===== config.mk =====
export PLATFORM = asap7
export DESIGN_NAME = fp_iter_unit
export DESIGN_NICKNAME = d
export VERILOG_FILES = /design/src/rtl/fp_iter_unit.sv
export SDC_FILE = /design/constraint.sdc
export NUM_CORES = 1
export LEC_CHECK = 0
export CAP_MARGIN = 20
export CELL_PAD_IN_SITES_DETAIL_PLACEMENT = 1
export CELL_PAD_IN_SITES_GLOBAL_PLACEMENT = 1
export CORE_MARGIN = 0.75
export CORE_UTILIZATION = 30
export CORNER = BC
export DETAILED_ROUTE_END_ITERATION = 8
export DONT_BUFFER_PORTS = 1
export PLACE_DENSITY_LB_ADDON = 0.1
export SYNTH_ARGS = -nofsm -noshare
export SYNTH_HDL_FRONTEND = slang
export SYNTH_SLANG_ARGS = --single-unit

===== constraint.sdc =====
# times in ps, capacitances in fF
create_clock -name clk -period 1000 [get_ports clk]
set_input_delay 100 -clock clk [delete_from_list [all_inputs] [get_ports clk]]
set_output_delay 100 -clock clk [all_outputs]
set_load 2 [all_outputs]

===== src/rtl/fp_iter_unit.sv =====
// Multi-cycle truncating FP add/sub/mul/min/max unit with
// valid/ready handshakes on the operand and result sides.
module fp_iter_unit #(
    parameter  int EXP_W = 8,
    parameter  int MAN_W = 23,
    localparam int FLEN  = 1 + EXP_W + MAN_W
) (
    input  logic            clk,
    input  logic            reset,
    input  logic            in_valid,
    output logic            in_ready,
    input  logic [2:0]      op,
    input  logic [FLEN-1:0] a,
    input  logic [FLEN-1:0] b,
    output logic            out_valid,
    input  logic            out_ready,
    output logic [FLEN-1:0] result,
    output logic [4:0]      fflags
);
    localparam int M  = MAN_W + 1;
    localparam int W  = M + 4;
    localparam int EW = EXP_W + 2;
    localparam int PW = $clog2(W);
    localparam int CW = $clog2(MAN_W + 2);

    localparam logic [2:0] OP_ADD = 3'b000;
    localparam logic [2:0] OP_SUB = 3'b001;
    localparam logic [2:0] OP_MUL = 3'b010;
    localparam logic [2:0] OP_MIN = 3'b011;
    localparam logic [2:0] OP_MAX = 3'b100;

    localparam logic [FLEN-1:0] QNAN =
        {1'b0, {EXP_W{1'b1}}, 1'b1, {(MAN_W-1){1'b0}}};
    localparam logic [FLEN-2:0] INF  = {{EXP_W{1'b1}}, {MAN_W{1'b0}}};
    localparam logic [FLEN-2:0] MAXF =
        {{(EXP_W-1){1'b1}}, 1'b0, {MAN_W{1'b1}}};
    localparam logic [FLEN-2:0] ZERO = '0;

    localparam logic signed [EW-1:0] BIAS = EW'(2**(EXP_W-1) - 1);
    localparam logic signed [EW-1:0] EMAX = EW'(2**EXP_W - 1);
    localparam logic [EW-1:0] SH_MAX      = EW'(MAN_W + 3);
    localparam logic [CW-1:0] CNT_LAST    = CW'(MAN_W + 1);

    typedef enum logic [2:0] {
        IDLE, UNPACK, ALIGN, ADD, MUL, NORM, PACK, DONE
    } state_t;

    state_t               state;
    logic [2:0]           op_q;
    logic [FLEN-1:0]      a_q, b_q;
    logic                 sx, sy, sub_q;
    logic                 special, zero_q, sp_nv_q;
    logic [FLEN-1:0]      sp_val_q;
    logic signed [EW-1:0] ex, ey;
    logic [W-1:0]         mx, my;
    logic [2*M-1:0]       prod;
    logic [CW-1:0]        cnt;

    logic                 sa, sb, sb_eff;
    logic [EXP_W-1:0]     ea, eb;
    logic [MAN_W-1:0]     fa, fb;
    logic                 za, zb, ia, ib, na, nb, sna, snb;
    logic [FLEN-1:0]      fla, flb;
    logic [FLEN-2:0]      mag_a, mag_b;
    logic                 a_lt_b;

    assign {sa, ea, fa} = a_q;
    assign {sb, eb, fb} = b_q;
    assign sb_eff = sb ^ (op_q == OP_SUB);

    assign za  = (ea == '0);
    assign zb  = (eb == '0);
    assign ia  = (&ea) && (fa == '0);
    assign ib  = (&eb) && (fb == '0);
    assign na  = (&ea) && (fa != '0);
    assign nb  = (&eb) && (fb != '0);
    assign sna = na && !fa[MAN_W-1];
    assign snb = nb && !fb[MAN_W-1];

    // Subnormals behave as signed zero everywhere, including MIN/MAX.
    assign fla   = za ? {sa, ZERO} : a_q;
    assign flb   = zb ? {sb, ZERO} : b_q;
    assign mag_a = fla[FLEN-2:0];
    assign mag_b = flb[FLEN-2:0];
    assign a_lt_b = (sa != sb) ? sa :
                    (sa ? (mag_a > mag_b) : (mag_a < mag_b));

    logic            sp_hit, sp_nv;
    logic [FLEN-1:0] sp_val;

    always_comb begin
        sp_hit = 1'b1;
        sp_val = QNAN;
        sp_nv  = 1'b0;
        unique case (op_q)
            OP_ADD, OP_SUB: begin
                if (na || nb)
                    sp_nv = sna || snb;
                else if (ia && ib) begin
                    if (sa != sb_eff) sp_nv = 1'b1;
                    else sp_val = {sa, INF};
                end
                else if (ia)       sp_val = {sa, INF};
                else if (ib)       sp_val = {sb_eff, INF};
                else if (za && zb) sp_val = {sa & sb_eff, ZERO};
                else if (za)       sp_val = {sb_eff, eb, fb};
                else if (zb)       sp_val = a_q;
                else               sp_hit = 1'b0;
            end
            OP_MUL: begin
                if (na || nb)
                    sp_nv = sna || snb;
                else if ((ia && zb) || (za && ib))
                    sp_nv = 1'b1;
                else if (ia || ib) sp_val = {sa ^ sb, INF};
                else if (za || zb) sp_val = {sa ^ sb, ZERO};
                else               sp_hit = 1'b0;
            end
            OP_MIN, OP_MAX: begin
                if (na && nb)
                    sp_nv = sna || snb;
                else if (na) begin
                    sp_val = flb;
                    sp_nv  = sna;
                end
                else if (nb) begin
                    sp_val = fla;
                    sp_nv  = snb;
                end
                else
                    sp_val = (a_lt_b ^ (op_q == OP_MAX)) ? fla : flb;
            end
            default: sp_nv = 1'b1;
        endcase
    end

    logic          swap;
    logic [EW-1:0] dexp;
    logic [W-1:0]  big, sml, shd;
    logic [2*W-1:0] wide;

    always_comb begin
        swap = {ey, my} > {ex, mx};
        big  = swap ? my : mx;
        sml  = swap ? mx : my;
        dexp = swap ? ey - ex : ex - ey;
        wide = {sml, {W{1'b0}}} >> dexp;
        shd  = wide[2*W-1:W];
        shd[0] = shd[0] | (|wide[W-1:0]);
        if (dexp >= SH_MAX)
            shd = {{(W-1){1'b0}}, 1'b1};
    end

    logic [PW-1:0]        msb, lsh;
    logic [W-1:0]         nm;
    logic signed [EW-1:0] ne;

    always_comb begin
        msb = '0;
        for (int i = 0; i < W; i++)
            if (mx[i]) msb = PW'(i);
        lsh = PW'(W - 2) - msb;
        if (mx[W-1]) begin
            nm = {1'b0, mx[W-1:2], mx[1] | mx[0]};
            ne = ex + EW'(1);
        end else begin
            nm = mx << lsh;
            ne = ex - EW'(lsh);
        end
    end

    logic [M:0] acc;
    assign acc = {1'b0, prod[2*M-1:M]} +
                 (prod[0] ? {1'b0, mx[W-2:3]} : '0);

    always_ff @(posedge clk or posedge reset) begin
        if (reset) begin
            state     <= IDLE;
            in_ready  <= 1'b1;
            out_valid <= 1'b0;
            result    <= '0;
            fflags    <= '0;
            op_q      <= '0;
            a_q       <= '0;
            b_q       <= '0;
            sx        <= 1'b0;
            sy        <= 1'b0;
            sub_q     <= 1'b0;
            special   <= 1'b0;
            zero_q    <= 1'b0;
            sp_nv_q   <= 1'b0;
            sp_val_q  <= '0;
            ex        <= '0;
            ey        <= '0;
            mx        <= '0;
            my        <= '0;
            prod      <= '0;
            cnt       <= '0;
        end else begin
            unique case (state)
                IDLE: begin
                    if (in_valid && in_ready) begin
                        op_q     <= op;
                        a_q      <= a;
                        b_q      <= b;
                        in_ready <= 1'b0;
                        state    <= UNPACK;
                    end
                end
                UNPACK: begin
                    special  <= sp_hit;
                    sp_val_q <= sp_val;
                    sp_nv_q  <= sp_nv;
                    mx       <= {2'b01, fa, 3'b000};
                    my       <= {2'b01, fb, 3'b000};
                    if (sp_hit) begin
                        state <= PACK;
                    end else if (op_q == OP_MUL) begin
                        sx    <= sa ^ sb;
                        ex    <= $signed({2'b00, ea}) +
                                 $signed({2'b00, eb}) - BIAS;
                        prod  <= {{M{1'b0}}, 1'b1, fb};
                        cnt   <= '0;
                        state <= MUL;
                    end else begin
                        sx    <= sa;
                        sy    <= sb_eff;
                        ex    <= $signed({2'b00, ea});
                        ey    <= $signed({2'b00, eb});
                        state <= ALIGN;
                    end
                end
                ALIGN: begin
                    mx    <= big;
                    my    <= shd;
                    ex    <= swap ? ey : ex;
                    sx    <= swap ? sy : sx;
                    sub_q <= sx ^ sy;
                    state <= ADD;
                end
                ADD: begin
                    mx    <= sub_q ? mx - my : mx + my;
                    state <= NORM;
                end
                MUL: begin
                    // Final cycle maps the product onto the adder's format.
                    if (cnt == CNT_LAST) begin
                        mx    <= {prod[2*M-1 -: W-1], |prod[M-4:0]};
                        state <= NORM;
                    end else begin
                        prod <= {acc, prod[M-1:1]};
                        cnt  <= cnt + CW'(1);
                    end
                end
                NORM: begin
                    mx     <= nm;
                    ex     <= ne;
                    zero_q <= (mx == '0);
                    state  <= PACK;
                end
                PACK: begin
                    if (special) begin
                        result <= sp_val_q;
                        fflags <= {sp_nv_q, 4'b0000};
                    end else if (zero_q) begin
                        result <= '0;
                        fflags <= 5'b00000;
                    end else if (ex >= EMAX) begin
                        result <= {sx, MAXF};
                        fflags <= 5'b00101;
                    end else if (ex[EW-1] || ex == '0) begin
                        result <= {sx, ZERO};
                        fflags <= 5'b00011;
                    end else begin
                        result <= {sx, ex[EXP_W-1:0], mx[W-3:3]};
                        fflags <= {4'b0000, |mx[2:0]};
                    end
                    out_valid <= 1'b1;
                    state     <= DONE;
                end
                DONE: begin
                    if (out_ready) begin
                        out_valid <= 1'b0;
                        in_ready  <= 1'b1;
                        state     <= IDLE;
                    end
                end
                default: state <= IDLE;
            endcase
        end
    end
endmodule


===== asap7_excerpts/config.mk =====
# Excerpt of asap7/config.mk
# The design's config.mk overrides what is set with ?=.
export DONT_USE_CELLS          = *x1p*_ASAP7* *xp*_ASAP7*
export DONT_USE_CELLS          += SDF* ICG*
export MIN_ROUTING_LAYER       ?= M2
export MIN_CLK_ROUTING_LAYER   ?= M4
export MAX_ROUTING_LAYER       ?= M7

===== asap7_excerpts/tech.lef =====
# Excerpt of asap7/lef/asap7_tech_1x_201209.lef
LAYER M1
  TYPE ROUTING ;
  DIRECTION VERTICAL ;
  PITCH 0.036 ;
  WIDTH 0.018 ;
END M1
LAYER M2
  TYPE ROUTING ;
  DIRECTION HORIZONTAL ;
  WIDTH 0.018 ;
  PITCH 0.045 0.036 ;
END M2
LAYER M3
  TYPE ROUTING ;
  DIRECTION VERTICAL ;
  PITCH 0.036 ;
  WIDTH 0.018 ;
END M3
LAYER M4
  TYPE ROUTING ;
  DIRECTION HORIZONTAL ;
  PITCH 0.048 ;
  WIDTH 0.024 ;
END M4
LAYER M5
  TYPE ROUTING ;
  DIRECTION VERTICAL ;
  PITCH 0.048 ;
  WIDTH 0.024 ;
END M5
LAYER M6
  TYPE ROUTING ;
  DIRECTION HORIZONTAL ;
  PITCH 0.064 ;
  WIDTH 0.032 ;
END M6
LAYER M7
  TYPE ROUTING ;
  DIRECTION VERTICAL ;
  PITCH 0.064 ;
  WIDTH 0.032 ;
  TYPE ROUTING ;
  DIRECTION VERTICAL ;
END M7
# Excerpt of asap7/lef/asap7sc7p5t_28_R_1x_220121a.lef
SITE asap7sc7p5t
  CLASS CORE ;
  SIZE 0.054 BY 0.270 ;
END asap7sc7p5t

===== asap7_excerpts/setRC.tcl =====
# Excerpt of asap7/setRC.tcl
# kohm/um and fF/um, for estimates until the routed wires are extracted.
set_layer_rc -layer M2 -resistance 4.62311E-02 -capacitance 1.84542E-01
set_layer_rc -layer M3 -resistance 3.63251E-02 -capacitance 1.53955E-01
set_layer_rc -layer M4 -resistance 2.03083E-02 -capacitance 1.89434E-01
set_layer_rc -layer M5 -resistance 1.93005E-02 -capacitance 1.71593E-01
set_layer_rc -layer M6 -resistance 1.18619E-02 -capacitance 1.76146E-01
set_layer_rc -layer M7 -resistance 1.25311E-02 -capacitance 1.47030E-01
set_wire_rc -signal -resistance 3.23151E-02 -capacitance 1.73323E-01
set_wire_rc -clock -resistance 5.13971E-02 -capacitance 1.44549E-01

===== asap7_excerpts/cells.lib =====
/* Parts of the Liberty data used for synthesis and timing (excerpt, values as in the source).
   Cells: for some kinds of gate, the type with the most instances after synthesis. It also covers
   part of the worst setup path after synthesis. Some of that path's arcs have their delay table,
   with only the index points near the path's slews and loads. Where several tables fit an arc's
   edges, the slowest sets its delay; tables that set no delay on this path are left out. Units and
   nominal conditions, the same in each file, are given once. Other cells, attributes and tables are
   omitted. */
/* asap7/lib/NLDM/asap7sc7p5t_AO_RVT_FF_nldm_211120.lib.gz */
library (asap7sc7p5t_AO_RVT_FF_nldm_211120) {
  delay_model : table_lookup;
  capacitive_load_unit (1,ff);
  leakage_power_unit : "1pW";
  time_unit : "1ps";
  voltage_unit : "1V";
  nom_temperature : 0;
  nom_voltage : 0.77;
  operating_conditions (PVT_0P77V_0C) {
    process : 1;
    temperature : 0;
    voltage : 0.77;
  }
  lu_table_template (delay_template_7x7_x1) {
    variable_1 : input_net_transition;
    variable_2 : total_output_net_capacitance;
  }
  cell (AO21x1_ASAP7_75t_R) {
    area : 0.08748;
    leakage_power () {
      value : 82.0151;
    }
    pin (Y) {
      direction : output;
      function : "(A1 * A2) + (B)";
      max_capacitance : 46.08;
    }
    pin (A1) {
      direction : input;
      capacitance : 0.620008;
    }
    pin (A2) {
      direction : input;
      capacitance : 0.634173;
    }
    pin (B) {
      direction : input;
      capacitance : 0.634463;
    }
  }
  cell (AO22x1_ASAP7_75t_R) {
    area : 0.13122;
    pin (Y) {
      direction : output;
      function : "(A1 * A2) + (B1 * B2)";
      max_capacitance : 46.08;
      timing () {
        related_pin : "A2";
        timing_sense : positive_unate;
        timing_type : combinational;
        when : "(A1 * !B1 * B2)";
        cell_rise (delay_template_7x7_x1) {
          index_1 ("10, 20, 40");
          index_2 ("1.44, 2.88");
          values ( \
            "19.9347, 24.2837", \
            "22.7643, 27.1161", \
            "26.9455, 31.3726" \
          );
        }
      }
    }
    pin (A1) {
      direction : input;
      capacitance : 0.415121;
    }
    pin (A2) {
      direction : input;
      capacitance : 0.451093;
    }
    pin (B1) {
      direction : input;
      capacitance : 0.439486;
    }
    pin (B2) {
      direction : input;
      capacitance : 0.466129;
    }
  }
}
/* asap7/lib/NLDM/asap7sc7p5t_INVBUF_RVT_FF_nldm_220122.lib.gz */
library (asap7sc7p5t_INVBUF_RVT_FF_nldm_211120) {
  cell (BUFx2_ASAP7_75t_R) {
    area : 0.0729;
    leakage_power () {
      value : 86.9786;
    }
    pin (Y) {
      direction : output;
      function : "A";
      max_capacitance : 92.16;
    }
    pin (A) {
      direction : input;
      capacitance : 0.577042;
    }
  }
  cell (INVx1_ASAP7_75t_R) {
    area : 0.04374;
    leakage_power () {
      value : 32.6162;
    }
    pin (Y) {
      direction : output;
      function : "!A";
      max_capacitance : 46.08;
    }
    pin (A) {
      direction : input;
      capacitance : 0.683716;
    }
  }
}
/* asap7/lib/NLDM/asap7sc7p5t_OA_RVT_FF_nldm_211120.lib.gz */
library (asap7sc7p5t_OA_RVT_FF_nldm_211120) {
  lu_table_template (delay_template_7x7_x1) {
    variable_1 : input_net_transition;
    variable_2 : total_output_net_capacitance;
  }
  cell (OA211x2_ASAP7_75t_R) {
    area : 0.11664;
    pin (Y) {
      direction : output;
      function : "(A1 * B * C) + (A2 * B * C)";
      max_capacitance : 92.16;
      timing () {
        related_pin : "A1";
        timing_sense : positive_unate;
        timing_type : combinational;
        cell_rise (delay_template_7x7_x1) {
          index_1 ("20, 40, 80");
          index_2 ("1.44, 2.88");
          values ( \
            "23.5121, 26.3686", \
            "28.0014, 30.8976", \
            "33.9644, 36.8678" \
          );
        }
      }
    }
    pin (A1) {
      direction : input;
      capacitance : 0.541166;
    }
    pin (A2) {
      direction : input;
      capacitance : 0.570419;
    }
    pin (B) {
      direction : input;
      capacitance : 0.437017;
    }
    pin (C) {
      direction : input;
      capacitance : 0.447261;
    }
  }
  cell (OA21x2_ASAP7_75t_R) {
    area : 0.10206;
    leakage_power () {
      value : 118.393;
    }
    pin (Y) {
      direction : output;
      function : "(A1 * B) + (A2 * B)";
      max_capacitance : 92.16;
    }
    pin (A1) {
      direction : input;
      capacitance : 0.618357;
    }
    pin (A2) {
      direction : input;
      capacitance : 0.64849;
    }
    pin (B) {
      direction : input;
      capacitance : 0.636321;
    }
  }
}
/* asap7/lib/NLDM/asap7sc7p5t_SIMPLE_RVT_FF_nldm_211120.lib.gz */
library (asap7sc7p5t_SIMPLE_RVT_FF_nldm_250407) {
  lu_table_template (delay_template_7x7) {
    variable_1 : input_net_transition;
    variable_2 : total_output_net_capacitance;
  }
  cell (NOR2x1_ASAP7_75t_R) {
    area : 0.08748;
    pin (Y) {
      direction : output;
      function : "(!A * !B)";
      max_capacitance : 46.08;
      timing () {
        related_pin : "A";
        timing_sense : negative_unate;
        timing_type : combinational;
        cell_fall (delay_template_7x7) {
          index_1 ("20, 40");
          index_2 ("1.44, 2.88");
          values ( \
            "13.0528, 16.8839", \
            "16.8677, 21.8466" \
          );
        }
      }
    }
    pin (A) {
      direction : input;
      capacitance : 1.08944;
    }
    pin (B) {
      direction : input;
      capacitance : 1.10419;
    }
  }
  cell (XNOR2x2_ASAP7_75t_R) {
    area : 0.16038;
    pin (Y) {
      direction : output;
      function : "(A * B) + (!A * !B)";
      max_capacitance : 92.16;
      timing () {
        related_pin : "A";
        timing_sense : negative_unate;
        timing_type : combinational;
        when : "!B";
        cell_fall (delay_template_7x7) {
          index_1 ("10, 20, 40");
          index_2 ("1.44, 2.88, 5.76");
          values ( \
            "25.8455, 28.4222, 32.6686", \
            "28.2334, 30.7988, 35.0457", \
            "31.4746, 34.0404, 38.2794" \
          );
        }
      }
    }
    pin (A) {
      direction : input;
      capacitance : 1.08224;
    }
    pin (B) {
      direction : input;
      capacitance : 1.01434;
    }
  }
}
/* asap7/lib/NLDM/asap7sc7p5t_SEQ_RVT_FF_nldm_220123.lib */
library (asap7sc7p5t_SEQ_RVT_FF_nldm_220123) {
  lu_table_template (delay_template_7x7) {
    variable_1 : input_net_transition;
    variable_2 : total_output_net_capacitance;
  }
  cell (DFFASRHQNx1_ASAP7_75t_R) {
    area : 0.37908;
    leakage_power () {
      value : 190.671;
    }
    pin (QN) {
      direction : output;
      function : "IQN";
      max_capacitance : 46.08;
      timing () {
        related_pin : "CLK";
        timing_sense : non_unate;
        timing_type : rising_edge;
        cell_rise (delay_template_7x7) {
          index_1 ("5, 10");
          index_2 ("0.72, 1.44, 2.88, 5.76");
          values ( \
            "36.9439, 40.4758, 46.3054, 55.9834", \
            "38.459, 42.001, 47.8334, 57.5094" \
          );
        }
      }
    }
    pin (CLK) {
      direction : input;
      capacitance : 0.503152;
    }
    pin (D) {
      direction : input;
      capacitance : 0.623429;
    }
    pin (RESETN) {
      direction : input;
      capacitance : 0.802909;
    }
    pin (SETN) {
      direction : input;
      capacitance : 1.16446;
    }
    ff (IQN,IQNN) {
      clear : "!SETN";
      clocked_on : "CLK";
      next_state : "!D";
      preset : "!RESETN";
    }
  }
}

* Word level (Yosys, flattened, before mapping)
Cells that the tools add are included.
** Cells by class
- $add $sub $neg :: 11
- $lt $le $gt $ge :: 5
- Equality and inequality tests :: 21
- Shifts and indexed selects :: 2
- Mux-type cells :: 115
- Bitwise operators :: 9
- Reduce and logical (&&, ||, !) cells :: 52
** Operator list (number)
- $mux W32 :: 18
- $mux W28 :: 6
- $mux W5 :: 30
- $mux W48 :: 3
- $pmux W28 S5 :: 1
- $mux W31 :: 4
- $pmux W32 S3 :: 1
- $pmux W48 S2 :: 1
- $pmux W28 S2 :: 1
- $shr A56 B10 Y56 :: 1
- $mux W10 :: 5
- $logic_not A23 Y1 :: 2
- $reduce_bool A23 Y1 :: 2
- $gt A36 B38 Y1 :: 1
- $gt A31 B31 Y1 :: 1
- $lt A31 B31 Y1 :: 1
- $pmux W10 S3 :: 1
- $add A28 B28 Y28 :: 1
- $logic_not A28 Y1 :: 1
- $mux W1 :: 28
- $reduce_or A28 Y1 :: 1
- $shl A28 B5 Y28 :: 1
- $sub A28 B28 Y28 :: 1
- $add A24 B24 Y25 :: 1
- other kinds (43) :: 102
** Storage, ports and cells
- Register bits after elaboration :: 274
- Word-level logic and storage cells :: 236

* Longest topological paths before layout
- Word-level depth :: 31
- Gate-level depth with buffers :: 31

* Worst setup path after synthesis
Ideal clock, no wire load.
- Path type :: register -> register
- Start :: register prod[0]
- End :: register prod[45]
- Library setup time :: 15.7 ps
- Arrival :: 710.8 ps
- Required time :: 984.3 ps
- Path slack :: 273.5 ps
- Stages on the path, launching flop included :: 32
- Cell sequence :: DFFASRHQNx1 BUFx2 BUFx2 BUFx2 BUFx2 BUFx2 BUFx2 BUFx2 BUFx2 NOR2x1 FAx1 INVx1 FAx1 FAx1 INVx1 AO21x1 AO21x1 OA21x2 OR2x2 MAJx2 OA21x2 OA222x2 AO22x1 AO32x1 AO32x1 AO32x1 AND3x1 OA211x2 AO221x1 AND3x1 XNOR2x2 OAI22x1
** Between the ends
- Word-level cells in the longest chain between the ends :: 4
** RTL lines
- start, declared :: RTL line 56 : logic [2*M-1:0] prod;
- start signal, assigned :: RTL line 222 : prod <= {{M{1'b0}}, 1'b1, fb};
- start signal, assigned :: RTL line 251 : prod <= {acc, prod[M-1:1]};
- $mux W24 :: RTL line 174 : (prod[0] ? {1'b0, mx[W-2:3]} : '0);
- $add A24 B24 Y25 :: RTL line 173 : assign acc = {1'b0, prod[2*M-1:M]} +
- $mux W48 :: RTL line 247 : if (cnt == CNT_LAST) begin
- $pmux W48 S2 :: RTL line 200 : unique case (state)
No other way between the ends. The select of a mux whose other input is x is not followed.
A chain may end at the register's enable or synchronous reset.

* Final worst setup path
- Start :: register mx[4]
- End :: register ex[7]
** Between the ends
- Word-level cells in the longest chain between the ends :: 28
- Elaborated cells on any way between the ends :: 31
- Classes of those cells :: add/sub (2); order compare (1); eq/ne (1); mux (26); reduce/logical (1)
** RTL lines
- start, declared :: RTL line 55 : logic [W-1:0] mx, my;
- start signal, assigned :: RTL line 214 : mx <= {2'b01, fa, 3'b000};
- start signal, assigned :: RTL line 234 : mx <= big;
- start signal, assigned :: RTL line 242 : mx <= sub_q ? mx - my : mx + my;
- $mux W5 (24 in series) :: RTL line 161 : if (mx[i]) msb = PW'(i);
- $sub A5 B5 Y5 :: RTL line 162 : lsh = PW'(W - 2) - msb;
- $sub A10 B5 Y10 :: RTL line 168 : ne = ex - EW'(lsh);
- $mux W10 :: RTL line 163 : if (mx[W-1]) begin
- $pmux W10 S3 :: RTL line 200
- end signal, assigned :: RTL line 220 : ex <= $signed({2'b00, ea}) +
- end signal, assigned :: RTL line 228 : ex <= $signed({2'b00, ea});
- end signal, assigned :: RTL line 236 : ex <= swap ? ey : ex;
- end, declared :: RTL line 54 : logic signed [EW-1:0] ex, ey;
Parallel ways exist; a longest one is shown, timed or not.

* Cells and area after synthesis, for the excerpt's cell types
** Instances and area
- BUFx2 :: number 279, area of all instances 20.339 um2
- DFFASRHQNx1 :: number 273, area of all instances 103.489 um2
- OA21x2 :: number 256, area of all instances 26.127 um2
- AO21x1 :: number 248, area of all instances 21.695 um2
- INVx1 :: number 225, area of all instances 9.842 um2
- OA211x2 :: number 133, area of all instances 15.513 um2
- XNOR2x2 :: number 120, area of all instances 19.246 um2
- NOR2x1 :: number 73, area of all instances 6.386 um2
- AO22x1 :: number 40, area of all instances 5.249 um2
- types not in the excerpt (47) :: number 1549, area of all instances 176.622 um2
- total :: number 3196, area of all instances 404.508 um2

* Worst setup path after synthesis, arc by arc
Ideal clock, no wire load.
** Launch
- Path type :: register -> register
- Clock arrival at the launching flip-flop :: 0.0 ps
** Arcs
- DFFASRHQNx1 :: arc CLK -> QN, transitions rise -> rise, input slew 0.0 ps, fanout 3, load capacitance 2.17 fF, arc delay 41.9 ps
- BUFx2 :: arc A -> Y, transitions rise -> rise, input slew 23.0 ps, fanout 10, load capacitance 5.85 fF, arc delay 24.2 ps
- BUFx2 :: arc A -> Y, transitions rise -> rise, input slew 20.5 ps, fanout 10, load capacitance 5.99 fF, arc delay 23.9 ps
- BUFx2 :: arc A -> Y, transitions rise -> rise, input slew 20.8 ps, fanout 10, load capacitance 5.87 fF, arc delay 23.8 ps
- BUFx2 :: arc A -> Y, transitions rise -> rise, input slew 20.5 ps, fanout 10, load capacitance 6.48 fF, arc delay 24.6 ps
- BUFx2 :: arc A -> Y, transitions rise -> rise, input slew 22.3 ps, fanout 10, load capacitance 6.53 fF, arc delay 25.0 ps
- BUFx2 :: arc A -> Y, transitions rise -> rise, input slew 22.5 ps, fanout 10, load capacitance 6.64 fF, arc delay 25.1 ps
- BUFx2 :: arc A -> Y, transitions rise -> rise, input slew 22.8 ps, fanout 10, load capacitance 6.10 fF, arc delay 24.5 ps
- BUFx2 :: arc A -> Y, transitions rise -> rise, input slew 21.2 ps, fanout 10, load capacitance 8.75 fF, arc delay 27.8 ps
- NOR2x1 :: arc A -> Y, transitions rise -> fall, input slew 28.9 ps, fanout 1, load capacitance 2.24 fF, arc delay 17.2 ps
- FAx1 :: arc B -> CON, transitions fall -> rise, input slew 19.9 ps, fanout 1, load capacitance 0.68 fF, arc delay 19.0 ps
- INVx1 :: arc A -> Y, transitions rise -> fall, input slew 25.6 ps, fanout 1, load capacitance 1.65 fF, arc delay 11.6 ps
- [... 8 more ...]
- OA21x2 :: arc A2 -> Y, transitions rise -> rise, input slew 7.1 ps, fanout 3, load capacitance 2.26 fF, arc delay 17.2 ps
- OA222x2 :: arc B2 -> Y, transitions rise -> rise, input slew 11.3 ps, fanout 3, load capacitance 2.16 fF, arc delay 28.5 ps
- AO22x1 :: arc A2 -> Y, transitions rise -> rise, input slew 13.4 ps, fanout 3, load capacitance 2.42 fF, arc delay 23.9 ps
- AO32x1 :: arc A1 -> Y, transitions rise -> rise, input slew 18.7 ps, fanout 3, load capacitance 2.42 fF, arc delay 25.8 ps
- AO32x1 :: arc A1 -> Y, transitions rise -> rise, input slew 19.5 ps, fanout 3, load capacitance 2.42 fF, arc delay 26.0 ps
- AO32x1 :: arc A1 -> Y, transitions rise -> rise, input slew 19.5 ps, fanout 1, load capacitance 0.65 fF, arc delay 20.2 ps
- AND3x1 :: arc C -> Y, transitions rise -> rise, input slew 9.5 ps, fanout 4, load capacitance 2.80 fF, arc delay 24.6 ps
- OA211x2 :: arc A1 -> Y, transitions rise -> rise, input slew 20.9 ps, fanout 3, load capacitance 1.70 fF, arc delay 24.2 ps
- AO221x1 :: arc A2 -> Y, transitions rise -> rise, input slew 11.1 ps, fanout 2, load capacitance 1.20 fF, arc delay 22.6 ps
- AND3x1 :: arc A -> Y, transitions rise -> rise, input slew 12.5 ps, fanout 1, load capacitance 1.08 fF, arc delay 19.2 ps
- XNOR2x2 :: arc A -> Y, transitions rise -> fall, input slew 11.2 ps, fanout 1, load capacitance 1.10 fF, arc delay 25.5 ps
- OAI22x1 :: arc B1 -> Y, transitions fall -> rise, input slew 7.8 ps, fanout 1, load capacitance 0.62 fF, arc delay 9.5 ps
** At the end point
- Arrival :: 710.8 ps
- Required time :: 984.3 ps
- Path slack :: 273.5 ps

==> results.yml <==
status:
  status: "complete, but fails checks"
  violations: "max-slew violations"
drt:
  drt-initial-drc-count: 968
  firstDrtPassIters: 4
  route.vias.total: 33390
  ant_nets: 0
  drc: 0
  wl_m2_um: 6072
  wl_per_cell_um: 4.294
  wirelength_um: 15260
  route.m4.wl_um: 1281
  wl_m3_um: 7672
  viasPerCell: 9.396
setup_path:
  critPathKind: "register to register"
  rrSetupSlack_ps: 307
  path_depth: 17
  crit_chain: "NAND2x1, AO21x1, AND3x1, OA211x2, OA211x2, OA211x2, OA211x2, OR3x1, OA31x2, XNOR2x2, INVx1, FAx1, MAJx2, MAJx2, AO32x1, AO221x1, AO22x1"
  critPathArrivalTime_ps: 759
  crit_family: "compound AO/OA/AOI/OAI gates"
  cp_max_fo: 36
  startpoint_type: "register"
  reg2regPathDepth: 17
  path_common_cell: "OA211x2"
  required_ps: 1067
  cp-end-kind: "register"
  slowest_delay_ps: 102
  slowest_stage: "INVx1"
  path_buf_inv: 1
sta:
  finalHoldViolCount: 0
  whs_ps: 23.34
  postLayoutSetupSlackWorst_ps: 307.2
  fin_setup_tns_ps: 0
  skew_ps: 8.216
  maxSlewViolCount: 12
  rsz0062_at_grt: "false"
  timing.fmax_mhz: 1443
  min_period_ps: 692.8
  slew_headroom: -0.01413
  min_period_over_period: 0.6928
  worst_slew_pin_slew_ps: 324.5
  setup_viol_count_final: 0
global_routing:
  first_global_vias: 28930
  grt_usage: 0.1199
  grt_pass1_wl_um: 21020
  grt_overflow: 0
  grt_max_degree: 110
cells_and_area:
  nFillCells: 7282
  insertedDiodeCount: 0
  final_cells: 3554
  final_layout_size_suffix_gt1_frac: 0.3265
  syn_to_final_growth_pct: 2.018
  nets: 3289
synthesis:
  synth_cell_types: 56
  postSynthCellCount: 3196
  synthFlopType: "DFFASRHQNx1"
  synth.top_cells.by_count: "BUFx2, DFFASRHQNx1, OA21x2"
  synthArstFlopShare: 1.000
  synth_area_leader_cell: "DFFASRHQNx1"
  yosys_warnings: 1
  synthTopCellsByArea: "DFFASRHQNx1, OA21x2, AO21x1"
  ys_ff_latch: 273
  syn_area_per_cell_um2: 0.1266
  synth_top_area_frac: 0.2558
  yosysMostFrequentCell: "BUFx2"
  synth_area_um2: 404.5
  synth-seq-area-share: 0.2558
floorplanning:
  die_w_um: 38.22
  initial_core_util: 0.3027
  core_um2: 1336
  dieArea_um2: 1461
  num_rows: 135
  die_h_um: 38.22
  io_pins: 110
clock_network:
  hold_buffers: 0
  htreeDepth: 1
  cts-root-buf: "BUFx8"
  clock_latency_ps: 76
  cts-buffers-inserted: 19
  path_clk_slew_ps: 18
  cts.sinks: 273
  cts_resized: 0
  cts_tree: "built"
  cts_setup_buffers: 0
  clock_path_buffers: 3
placement:
  dp_hpwl_um: 11500
  finalWeightedCongestion: 0.6143
  io_buffers: 0
  dp.cells: 3521
  dp_slack_ps: 330.3
hold_path:
  hp-class: "input pin to asynchronous set/reset pin"
run:
  maxCapViolCount: 0
path summary, 6_finish.rpt:
path | start | end
max | mx[4] | ex[7]
min | reset | b_q[14]
max reg2reg | mx[4] | ex[7]
min reg2reg | prod[10] | prod[9]
max in group asynchronous | reset | ex[6]
min in group clk | b[30] | b_q[30]
sequential cells by signal, summed over array words and instances, names as in the netlist, 3 cells and up:
| signal | cells |
|---|---|
| ey | 8 |
| prod | 48 |
| result | 32 |
| cnt | 5 |
| a_q | 32 |
| ex | 10 |
| fflags | 4 |
| op_q | 3 |
| my | 28 |
| sp_val_q | 32 |
| state | 3 |
| b_q | 32 |
| mx | 28 |
layer usage:
| metal | vias up | track usage | part of all wire |
|---|---|---|---|
| M7 | - | 0 | 0 |
| M6 | 0 | 0 | 0 |
| M5 | 2 | 0.01208 | 0.015 |
| M4 | 146 | 0.03530 | 0.084 |
| M3 | 1863 | 0.2545 | 0.50 |
| M2 | 20080 | 0.2780 | 0.40 |
| M1 | 11310 | - | - |
cell usage in the layout (no fill, tap or decap), types with 65 or more instances in the layout:
cell type      n
OA21x2       256
NOR2x1        73
OR3x1        223
OR2x2        128
AND3x1       128
OA211x2      133
AO221x1       65
XNOR2x2      120
NAND2x1      169
AO21x1       248
AND2x2        99
TIEHIx1      273
INVx1        224
AND4x1        65
OAI21x1       86
AOI21x1       84
DFFASRHQNx1  273
cells by family after synthesis:
| group | after synthesis | synth area share |
|---|---|---|
| and+or+nand+nor | 975 | 0.2226 |
| adders and majority gates | 59 | 0.02148 |
| AOI/OAI and AO/OA | 1183 | 0.3525 |
| DFF | 273 | 0.2558 |
| buffers and inverters | 549 | 0.08568 |
| other | 2 | 0.0002163 |
| xor gates and xnor gates | 155 | 0.06167 |
metrics by stage:
stage / area [um^2] / util
floorplan: 416.4 / -
global placement: 404.6 / 0.3027
detailed placement: 405.0 / 0.3031
CTS: 412.4 / 0.3085
global route: 412.7 / 0.3088
finish: 412.7 / 0.3088
layout make-up:
type / instances / area, um^2 / share of cell area
clock buffer: 25 / 6.663 / 0.01615
clock inverter: 7 / 0.6561 / 0.001590
inverter: 235 / 10.47 / 0.02537
multi-input combinational: 2372 / 266.3 / 0.6454
sequential: 273 / 103.5 / 0.2508
tap: 338 / 9.856 / 0.02388
tie: 274 / 11.98 / 0.02904
timing repair buffer: 30 / 3.208 / 0.007773
Power is not shown: default switching activity piles up to over one toggle a cycle in this logic, so the estimate is an artifact.
